`config.mk`:
```
export PLATFORM = ihp-sg13g2
export DESIGN_NAME = load_store_unit_flat
export DESIGN_NICKNAME = d
export VERILOG_FILES = /design/src/rtl/load_store_unit_if.sv /design/src/rtl/load_store_unit.sv /design/src/flat_wrapper.sv
export SDC_FILE = /design/constraint.sdc
export NUM_CORES = 1
export LEC_CHECK = 0
export BUFFER_PORTS_ARGS = -buffer_cell sg13g2_buf_2
export CAP_MARGIN = 15
export CORE_MARGIN = 18
export CORE_UTILIZATION = 45
export CTS_BUF_LIST = sg13g2_buf_4 sg13g2_buf_8
export DETAILED_ROUTE_END_ITERATION = 10
export GPL_ROUTABILITY_DRIVEN = 0
export PLACE_DENSITY = 0.79
export SLEW_MARGIN = 0
export SYNTH_ARGS = -nofsm -noshare
export SYNTH_HDL_FRONTEND = slang
export SYNTH_SLANG_ARGS = --single-unit
export TNS_END_PERCENT = 20
```
`constraint.sdc`:
```
create_clock -name Clk -period 1.4 [get_ports Clk]
set_input_delay 0.28 -clock Clk [delete_from_list [all_inputs] [get_ports Clk]]
set_output_delay 0.28 -clock Clk [all_outputs]
set_load 0.01 [all_outputs]
```
`src/rtl/load_store_unit_if.sv`:
```
// Request, response and data-memory signals between the ARM datapath,
// the load/store sequencer and the word-addressed data memory.
interface load_store_unit_if;
    logic        Req;
    logic        Write;
    logic [1:0]  Size;
    logic        Signed;
    logic [31:0] Addr;
    logic [31:0] WData;
    logic        Ready;
    logic        Done;
    logic        Fault;
    logic [31:0] RData;
    logic [31:0] MemA;
    logic [31:0] MemWD;
    logic        MemWE;
    logic [31:0] MemRD;

    modport master (
        output Req, Write, Size, Signed, Addr, WData, MemRD,
        input  Ready, Done, Fault, RData, MemA, MemWD, MemWE
    );

    modport slave (
        input  Req, Write, Size, Signed, Addr, WData, MemRD,
        output Ready, Done, Fault, RData, MemA, MemWD, MemWE
    );
endinterface

```
`src/rtl/load_store_unit.sv`:
```
// Load/store sequencer: byte/halfword/word access with sign or zero extension,
// sub-word stores by read-modify-write, misaligned/out-of-range rejection.
module load_store_unit #(
    parameter int unsigned Depth = 128
) (
    input logic              Clk,
    input logic              Rst_n,
    load_store_unit_if.slave bus
);
    typedef enum logic [1:0] {IDLE, LOAD, MERGE, WRITE} state_t;

    state_t      state, state_d;
    logic [1:0]  lane_q;
    logic [1:0]  size_q;
    logic        sgn_q;
    logic [15:0] wdata_q;
    logic [31:0] mema_q;
    logic [31:0] memwd_q;
    logic [31:0] rdata_q;
    logic        done_q;
    logic        fault_q;

    logic        accept;
    logic        bad_req;
    logic [7:0]  rd_byte;
    logic [15:0] rd_half;
    logic [31:0] load_val;
    logic [31:0] merge_val;

    assign accept = bus.Req && (state == IDLE);

    always_comb begin
        bad_req = 1'b0;
        case (bus.Size)
            2'b01:   bad_req = bus.Addr[0];
            2'b10:   bad_req = (bus.Addr[1:0] != 2'b00);
            2'b11:   bad_req = 1'b1;
            default: bad_req = 1'b0;
        endcase
        if ({2'b00, bus.Addr[31:2]} >= Depth)
            bad_req = 1'b1;
    end

    always_ff @(posedge Clk or negedge Rst_n) begin
        if (!Rst_n)
            state <= IDLE;
        else
            state <= state_d;
    end

    always_comb begin
        state_d = state;
        case (state)
            IDLE: begin
                if (accept && !bad_req) begin
                    if (!bus.Write)
                        state_d = LOAD;
                    else if (bus.Size == 2'b10)
                        state_d = WRITE;
                    else
                        state_d = MERGE;
                end
            end
            LOAD:    state_d = IDLE;
            MERGE:   state_d = WRITE;
            WRITE:   state_d = IDLE;
            default: state_d = IDLE;
        endcase
    end

    // Little-endian lane extraction and extension for loads.
    always_comb begin
        rd_byte  = bus.MemRD[{lane_q, 3'b000} +: 8];
        rd_half  = bus.MemRD[{lane_q[1], 4'b0000} +: 16];
        load_val = bus.MemRD;
        case (size_q)
            2'b00:   load_val = {{24{sgn_q & rd_byte[7]}}, rd_byte};
            2'b01:   load_val = {{16{sgn_q & rd_half[15]}}, rd_half};
            default: load_val = bus.MemRD;
        endcase
    end

    always_comb begin
        merge_val = bus.MemRD;
        if (size_q == 2'b00)
            merge_val[{lane_q, 3'b000} +: 8] = wdata_q[7:0];
        else
            merge_val[{lane_q[1], 4'b0000} +: 16] = wdata_q;
    end

    always_ff @(posedge Clk or negedge Rst_n) begin
        if (!Rst_n) begin
            lane_q  <= '0;
            size_q  <= '0;
            sgn_q   <= 1'b0;
            wdata_q <= '0;
            mema_q  <= '0;
            memwd_q <= '0;
            rdata_q <= '0;
            done_q  <= 1'b0;
            fault_q <= 1'b0;
        end else begin
            done_q  <= 1'b0;
            fault_q <= 1'b0;
            if (accept) begin
                if (bad_req) begin
                    done_q  <= 1'b1;
                    fault_q <= 1'b1;
                end else begin
                    lane_q  <= bus.Addr[1:0];
                    size_q  <= bus.Size;
                    sgn_q   <= bus.Signed;
                    wdata_q <= bus.WData[15:0];
                    mema_q  <= {bus.Addr[31:2], 2'b00};
                    // Word stores skip MERGE, so their write data is loaded here.
                    if (bus.Write && bus.Size == 2'b10)
                        memwd_q <= bus.WData;
                end
            end
            case (state)
                LOAD: begin
                    rdata_q <= load_val;
                    done_q  <= 1'b1;
                end
                MERGE:   memwd_q <= merge_val;
                WRITE:   done_q  <= 1'b1;
                default: ;
            endcase
        end
    end

    assign bus.Ready = (state == IDLE);
    assign bus.MemWE = (state == WRITE);
    assign bus.Done  = done_q;
    assign bus.Fault = fault_q;
    assign bus.RData = rdata_q;
    assign bus.MemA  = mema_q;
    assign bus.MemWD = memwd_q;
endmodule

```
`src/flat_wrapper.sv`:
```
// flat-port wrapper written by rule: the top's interface ports become plain ports
module load_store_unit_flat 
#(
    parameter int unsigned Depth = 128
)
  (Clk, Rst_n, bus_Req, bus_Write, bus_Size, bus_Signed, bus_Addr, bus_WData, bus_MemRD, bus_Ready, bus_Done, bus_Fault, bus_RData, bus_MemA, bus_MemWD, bus_MemWE);
  load_store_unit_if bus_i ();
  input logic Clk;
  input logic Rst_n;
  input wire logic [$bits(bus_i.Req)-1:0] bus_Req;
  input wire logic [$bits(bus_i.Write)-1:0] bus_Write;
  input wire logic [$bits(bus_i.Size)-1:0] bus_Size;
  input wire logic [$bits(bus_i.Signed)-1:0] bus_Signed;
  input wire logic [$bits(bus_i.Addr)-1:0] bus_Addr;
  input wire logic [$bits(bus_i.WData)-1:0] bus_WData;
  input wire logic [$bits(bus_i.MemRD)-1:0] bus_MemRD;
  output wire logic [$bits(bus_i.Ready)-1:0] bus_Ready;
  output wire logic [$bits(bus_i.Done)-1:0] bus_Done;
  output wire logic [$bits(bus_i.Fault)-1:0] bus_Fault;
  output wire logic [$bits(bus_i.RData)-1:0] bus_RData;
  output wire logic [$bits(bus_i.MemA)-1:0] bus_MemA;
  output wire logic [$bits(bus_i.MemWD)-1:0] bus_MemWD;
  output wire logic [$bits(bus_i.MemWE)-1:0] bus_MemWE;
  assign bus_i.Req = bus_Req;
  assign bus_i.Write = bus_Write;
  assign bus_i.Size = bus_Size;
  assign bus_i.Signed = bus_Signed;
  assign bus_i.Addr = bus_Addr;
  assign bus_i.WData = bus_WData;
  assign bus_i.MemRD = bus_MemRD;
  assign bus_Ready = bus_i.Ready;
  assign bus_Done = bus_i.Done;
  assign bus_Fault = bus_i.Fault;
  assign bus_RData = bus_i.RData;
  assign bus_MemA = bus_i.MemA;
  assign bus_MemWD = bus_i.MemWD;
  assign bus_MemWE = bus_i.MemWE;
  load_store_unit #(.Depth(Depth)) u_core (.Clk(Clk), .Rst_n(Rst_n), .bus(bus_i));
endmodule
```
==> results.cfg, run 1 <==
[sta]
worstMarginPinSlew_ns = 0.3136
final_hold_viol_count = 0
pins_over_their_fanout_limit = 1
maxSlewViolCount = 0
worst_slack_ns = 0.04780
worst_slew_margin_rel = 0.8749
achievable-frequency_mhz = 739.5
setup_violations = 0
period_share = 0.9659
final.min_clock_period_ns = 1.352
whs_ns = 0.1640
skew_ns = 0.006393

[finish]
layout-drive-gt1-share = 0.3140
layout.cells.most_common_list = 206 x buf_2, 119 x dfrbpq_1, 105 x mux2_1
diodes = 0
final_common_cell = buf_2
nets = 959
syn_to_final_growth_pct = 33.33
final_cell_count_no_fill = 863

[route]
vias = 5270
post_drt_wl_per_cell_microns = 33.41
metal3_length_microns = 13720
postRouteAntennaNets = 0
route.layer.metal2.wl_microns = 13880
route.detailed.vias_per_inst = 6.107
drt-initial-drc-count = 272
top_layer = Metal5
metal4RoutedLength_microns = 1181
detailedRoute.firstPassIterationCount = 4
postRouteWirelength_microns = 28830
drc_errors = 0

[global_route]
grt_max_degree = 17
globalRouteTotalUtil = 0.1062
first_global_vias = 5619
wire_length_of_the_first_global_routing_pass_microns = 42360
globalRoute.totalOverflow = 0
antenna_found_initial = 0

[cts]
cts.htree.levels = 5
cts_tree = built
clock_sinks = 119
clkTransAtPathRegs_ns = 0.03
cts_made_buffers = 49
clock_tree.buffer_depth = 3
clock_tree.root_cell = buf_8
worstSkewPairLatency_ns = 0.30

[synth]
yosys_warnings = 1
netlist_instances = 549
avgSynthCellArea_sq_um = 19.46
ys_ff_latch = 119
post_synth_instance_area_sq_um = 10690
yosysSeqAreaShare = 0.5457
primary_ff_master_synth = dfrbpq_1
synth_cell_types = 28

[worst_setup_path]
crit_fanout = 8
r2r_setup_slack_ns = 0.09
critical_path.cell_chain = buf_2 -> nor4_2 -> nand4_1 -> nor4_2 -> buf_1 -> buf_8 -> buf_2 -> buf_8 -> mux2_1
cp_slowest_stage_delay_ns = 0.20
start_kind = input port
cp_slowest_cell = nand4_1
worst-endpoint-required_ns = 1.58
timing.critical_path.to_type = flop
setup.worst_path.class = in -> reg
cp.arrival_ns = 1.53

[die]
num_io_pins = 203
die_width_microns = 190.1
coreArea_sq_um = 23220
dieArea_sq_um = 36130
std_cell_rows = 40
taps_inserted = 0
floorplan.die.height_microns = 190.1
start_util = 0.4601

[power_and_ir_drop]
power.leakage_nw = 676.1
power_per_cell_area_nw_per_um2 = 607.5
total_power_mw = 8.655
ir_drop_mv = 9.013

[job]
drv_cap = 0

[place]
numPortBuffers = 200
hpwlAfterDp_microns = 23190
numPlacedInstances = 800
preCtsSetupSlack_ns = -0.6573

[hold_path]
worstHoldPathType = in -> reg

[run_status]
run_status = complete, but fails checks
violations = fanout limit
synthesized netlist by cell type (2+ instances only):
library cell  instances  area, sq um
o21ai_1              61        553.4
nand3_1               2        18.14
nor2_1                6        43.55
nor4_1                5        54.43
nand2_1              40        290.3
buf_8                 4        94.35
a21o_1                3        38.10
a21oi_1              17        154.2
and2_1                3        27.22
mux2_1              105         1905
buf_1                22        159.7
nor3_1                4        36.29
and3_1               10        127.0
dfrbpq_1            119         5830
nand2b_1             19        172.4
or3_1                 3        38.10
nor2b_1              27        244.9
inv_1                35        190.5
or2_1                 4        36.29
buf_4                 2        29.03
buf_2                14        127.0
a22oi_1              38        412.2
final timing paths:
kind | from | to | cells past startpoint
worst max-delay path | bus_Addr[19] | u_core.wdata_q[1] | 9
worst min-delay path | bus_Signed | u_core.sgn_q | 3
worst max register to register | u_core.state[1] | u_core.bus.MemWD[18] | 6
worst min register to register | u_core.bus.MemA[14] | u_core.bus.MemA[14] | 1
max in group asynchronous | Rst_n | u_core.bus.RData[29] | 6
min in group asynchronous | Rst_n | u_core.size_q[0] | 3
kinds of logic after synthesis:
group	count (synthesis)	share of synthesized area
simple gates	127	0.1072
compound gates	119	0.1084
other cells	1	0.0006793
buf+inv	77	0.05621
mux	106	0.1819
flops	119	0.5457
power by group:
part	internal, mW	switching (mW)
registers	4.60	0.00411
clock network	2.57	1.16
logic	0.150	0.171
total	7.32	1.34
metrics by stage:
stage / util / area, sq um / TNS (ns)
after floorplan: - / 10690 / 0
after global placement: 0.5537 / 12860 / -20.62
after detailed placement: 0.5537 / 12860 / -27.69
after CTS: 0.6131 / 14240 / -0.005598
after global routing: 0.6134 / 14250 / -0.001191
final: 0.6134 / 14250 / 0
worst max-delay path, delay by kind of cell:
family	cells	cell delay [ns]
buffers and inverters	5	0.56
AND/OR/NAND/NOR	3	0.52
multiplexers	1	0.17
sequential cells by signal, indices dropped and copies added (netlist names):
signal            count
u_core.bus.Done       1
u_core.bus.Fault      1
u_core.bus.MemA      30
u_core.bus.MemWD     32
u_core.bus.RData     32
u_core.lane_q         2
u_core.sgn_q          1
u_core.size_q         2
u_core.state          2
u_core.wdata_q       16
cell type report:
cell class,instances,area (sq um)
Clock buffer,49,1156
Clock inverter,9,48.99
Fill cell,1134,8978
Inverter,35,190.5
Multi-Input combinational cell,352,4291
Sequential cell,119,5830
Tie cell,2,14.52
Timing Repair Buffer,297,2716
timing repair:
| action | in CTS | in global routing |
|---|---|---|
| endpoints found under the setup margin | 43 | 47 |
| resized for setup | 17 | 6 |
| setup buffers | 6 | 1 |
| hold buffers | 0 | 0 |
| pin swaps | 4 | 5 |
per-layer routing:
metal | global-route usage | vias to the layer above
Metal5 | 0.0006774 | -
Metal4 | 0.002725 | 4
Metal3 | 0.1768 | 193
Metal2 | 0.2532 | 2441
Metal1 | - | 2632
Note: power is estimated with default switching activity, not from simulation.
==> run 2, diff against run 1 <==
clock period = 1.2 ns   (was 1.4 ns; I/O delays follow)
==> results.cfg, run 2 (synthesis results as in run 1) <==
[sta]
achievable-frequency_mhz = 840.6
pins_over_their_fanout_limit = 1
setup_tns_ns = 0
maxSlewViolCount = 0
rsz_0062_raised_after_global_routing = true
setup_violations = 0
skew_ns = 0.008633
whs_ns = 0.1149
period_share = 0.9914
worstMarginPinSlew_ns = 0.2170
final.min_clock_period_ns = 1.190
worst_slew_margin_rel = 0.9135
final_hold_viol_count = 0

[cts]
worstSkewPairLatency_ns = 0.30
clkTransAtPathRegs_ns = 0.02
clock_sinks = 119
cts.htree.levels = 5
cts_tree = built
clock_tree.buffer_depth = 3
post_cts_hold_buffer_count = 0
cts_made_buffers = 49
clock_tree.root_cell = buf_8

[finish]
final_cell_count_no_fill = 869
utilization = 0.6280
nets = 965
fill_cells = 1112
final_common_cell = buf_2
diodes = 0
layout.cells.most_common_list = 228 x buf_2, 115 x dfrbpq_1, 105 x mux2_1
layout-drive-gt1-share = 0.3705
syn_to_final_growth_pct = 36.51

[global_route]
globalRouteTotalUtil = 0.1065
globalRoute.totalOverflow = 0
grt_max_degree = 17
antenna_found_initial = 0
wire_length_of_the_first_global_routing_pass_microns = 42510
first_global_vias = 5589

[route]
route.detailed.vias_per_inst = 6.069
drt-initial-drc-count = 392
postRouteAntennaNets = 0
detailedRoute.firstPassIterationCount = 5
postRouteWirelength_microns = 28770
drc_errors = 0
post_drt_wl_per_cell_microns = 33.11
vias = 5274

[run_status]
run_status = complete, but fails checks
violations = fanout limit

[die]
taps_inserted = 0
num_io_pins = 203
start_util = 0.4601
dieArea_sq_um = 36130
coreArea_sq_um = 23220
die_width_microns = 190.1
std_cell_rows = 40
floorplan.die.height_microns = 190.1

[worst_setup_path]
r2r_setup_slack_ns = 0.03
start_kind = input port
worst-endpoint-required_ns = 1.38
crit_fanout = 8
r2r_start = u_core.state[1]
timing.critical_path.to_type = flop
cp.arrival_ns = 1.37
reg2regPathDepth = 7
setup.worst_path.class = in -> reg
crit-reg2reg-capture = u_core.bus.MemWD[4]

[power_and_ir_drop]
power.leakage_nw = 668.5
power_per_cell_area_nw_per_um2 = 694.5
ir_drop_mv = 20.19

[job]
drv_cap = 0

[hold_path]
hold_depth = 3
min_delay_worst_endpoint = u_core.sgn_q
worstHoldPathType = in -> reg
startpoint_of_the_worst_hold_path = bus_Signed

[place]
hpwlAfterDp_microns = 23110
numPlacedInstances = 798
numPortBuffers = 200
run 2: worst max-delay path by stage:
stage | slack [ns] | end | start
after floorplan | -0.07 | u_core.bus.MemWD[31] | bus_Addr[12]
after global placement | -0.22 | u_core.size_q[1] | bus_Addr[12]
after detailed placement | -0.40 | u_core.bus.MemA[13] | bus_Addr[12]
after CTS | 0.007 | u_core.bus.MemA[14] | bus_Addr[12]
after global routing | -0.10 | bus_Ready | u_core.state[1]
final | 0.01 | u_core.bus.MemWD[4] | bus_Addr[14]
run 2: critical path, cell delays in order:
cell	delay, ns
buf_2	0.06
nor4_2	0.14
nand4_1	0.17
buf_1	0.11
nor4_2	0.12
a21o_1	0.17
buf_8	0.11
buf_8	0.09
mux2_1	0.16
run 2: layout make-up:
| class | instances | area (sq um) | share of cell area |
|---|---|---|---|
| Timing Repair Buffer | 303 | 3017 | 0.2069 |
| Multi-Input combinational cell | 352 | 4322 | 0.2963 |
| Tie cell | 2 | 14.52 | 0.0009951 |
| Clock buffer | 49 | 1156 | 0.07924 |
| Inverter | 35 | 190.5 | 0.01306 |
| Clock inverter | 9 | 48.99 | 0.003359 |
| Sequential cell | 119 | 5837 | 0.4002 |
run 2: repair_timing:
item,4_1_cts,5_1_grt
pin swaps,2,7
setup buffers,8,7
gates resized for setup,5,32
setup endpoints to repair,71,88
run 2: per-layer routing:
layer / wire length [microns] / track usage / part of all wire
Metal5: 0 / 0 / 0
Metal2: 14190 / 0.2550 / 0.49
Metal4: 1163 / 0.003345 / 0.040
Metal3: 13420 / 0.1766 / 0.47
run 2: report_power, final:
group          switching (mW)  total (mW)  internal (mW)
sequential            0.00478        5.37           5.36
combinational           0.200       0.383          0.183
clock                    1.38        4.38           3.00
total                    1.58        10.1           8.55
run 2: per-stage QoR:
step	power, mW	cell area, sq um	setup slack (ns)
detailed placement	5.777	13110	-0.4023
finish	10.13	14590	0.01032
global route	10.40	14590	-0.1018
global placement	5.766	13090	-0.2185
CTS	10.14	14390	0.006736
floorplan	5.505	10710	-0.06592
==> run 3, diff against run 2 <==
CORE_UTILIZATION = 35   (was 45)
PLACE_DENSITY = 0.65   (was 0.79)
==> results.cfg, run 3 (synthesis results as in run 1) <==
[worst_setup_path]
r2r_setup_slack_ns = 0.06
worst-endpoint-required_ns = 1.38
critical_path.cell_chain = buf_2 -> nor4_2 -> nand4_1 -> nor4_2 -> a21o_1 -> buf_8 -> buf_8 -> mux2_1
r2r_start = u_core.lane_q[1]
reg2regPathDepth = 5
crit-reg2reg-capture = u_core.bus.MemWD[31]
crit_start = bus_Addr[18]
setup.worst_path.class = in -> reg
crit_fanout = 8
cp.arrival_ns = 1.34
cp_slowest_stage_delay_ns = 0.20
start_kind = input port
cp_slowest_cell = nor4_2
timing.critical_path.to_type = flop

[route]
detailedRoute.firstPassIterationCount = 4
vias = 5098
post_drt_wl_per_cell_microns = 33.21
route.detailed.vias_per_inst = 5.873
drc_errors = 0
postRouteWirelength_microns = 28820
postRouteAntennaNets = 0
drt-initial-drc-count = 221

[die]
start_util = 0.3605
dieArea_sq_um = 44410
num_io_pins = 203
coreArea_sq_um = 29640
die_width_microns = 210.7
taps_inserted = 0
floorplan.die.height_microns = 210.7
std_cell_rows = 45

[sta]
maxSlewViolCount = 0
final.min_clock_period_ns = 1.156
achievable-frequency_mhz = 865.2
period_share = 0.9632
setup_violations = 0
worstMarginPinSlew_ns = 0.3455
rsz_0062_raised_after_global_routing = true
pins_over_their_fanout_limit = 1
worst_slew_margin_rel = 0.8622
final_hold_viol_count = 0
skew_ns = 0.01337

[finish]
nets = 964
fill_cells = 1725
layout-drive-gt1-share = 0.3560
layout.cells.most_common_list = 221 x buf_2, 117 x dfrbpq_1, 105 x mux2_1
utilization = 0.4894
final_area_sq_um = 14500
diodes = 0
syn_to_final_growth_pct = 35.74
final-seq-area_sq_um = 5833
final_cell_count_no_fill = 868
final_common_cell = buf_2
multiInputGateArea_sq_um = 4300

[place]
placedInstanceArea_sq_um = 13160
numPortBuffers = 200
hpwlAfterDp_microns = 23290
numPlacedInstances = 804

[global_route]
first_global_vias = 5567
grt_max_degree = 17
wire_length_of_the_first_global_routing_pass_microns = 41850
globalRoute.totalOverflow = 0
globalRouteTotalUtil = 0.08590
antenna_found_initial = 0

[power_and_ir_drop]
power_per_cell_area_nw_per_um2 = 699.3
total_power_mw = 10.14
power.leakage_nw = 1050
ir_drop_mv = 20.78

[job]
drv_cap = 0

[cts]
worstSkewPairLatency_ns = 0.30
cts.htree.levels = 5
cts_tree = built
post_cts_hold_buffer_count = 0
clkTransAtPathRegs_ns = 0.02
clock_tree.root_cell = buf_8
clock_tree.buffer_depth = 3
cts_made_buffers = 49
clock_sinks = 119

[run_status]
run_status = complete, but fails checks
violations = fanout limit

[hold_path]
hold_depth = 2
startpoint_of_the_worst_hold_path = bus_WData[11]
min_delay_worst_endpoint = u_core.wdata_q[11]
worstHoldPathType = in -> reg
[run 3: final cells by class]
type                    count  area share
repair buffers            302      0.2042
clock buffers              49     0.07968
flip-flops and latches    119      0.4022
tie cells                   2    0.001001
multi-input cells         352      0.2965
clock inverters             9    0.003378
inverters                  35     0.01313
[run 3: worst max-delay path by stage]
| stage | to | cells after the start |
|---|---|---|
| after floorplan | u_core.bus.MemWD[31] | 7 |
| after global placement | u_core.bus.MemWD[20] | 8 |
| after detailed placement | u_core.bus.MemA[13] | 9 |
| after CTS | u_core.bus.MemWD[31] | 8 |
| after global routing | u_core.bus.MemWD[10] | 5 |
| final | u_core.bus.MemWD[7] | 8 |
[run 3: layer usage]
layer / part of all wire / wire (microns) / vias up / global-route usage
Metal1: - / - / 2642 / -
Metal2: 0.48 / 13750 / 2348 / 0.1945
Metal3: 0.50 / 14300 / 108 / 0.1519
Metal4: 0.027 / 776 / 0 / 0.001496
Metal5: 0 / 0 / - / 0
[run 3: report_power, final]
part	total (mW)	internal (mW)	switching, mW
combinational	0.378	0.179	0.199
sequential	5.37	5.36	0.00403
clock	4.40	3.00	1.40
total	10.1	8.54	1.60
[run 3: metrics by stage]
| stage | setup slack [ns] | TNS, ns | hold slack, ns |
|---|---|---|---|
| 2_1_floorplan | -0.06592 | -2.443 | 0.2834 |
| 3_3_place_gp | -0.2211 | -14.85 | 0.2642 |
| 3_5_place_dp | -0.2442 | -16.55 | 0.2658 |
| 4_1_cts | 0.0005174 | 0 | 0.1157 |
| 5_1_grt | -0.02009 | -0.03956 | 0.08259 |
| 6_report | 0.04417 | 0 | 0.1285 |
[run 3: critical path: cells and delay by family]
| family | cells | cell delay (ns) |
|---|---|---|
| compound gates | 1 | 0.16 |
| buf+inv | 3 | 0.25 |
| simple gates | 3 | 0.52 |
| mux | 1 | 0.15 |
[run 3: what timing repair did]
item                                    4_1_cts  5_1_grt
resized for setup                             9       14
hold endpoints to repair                      0        0
setup buffers                                 4        2
pin swaps                                     2        6
endpoints found under the setup margin       42       65
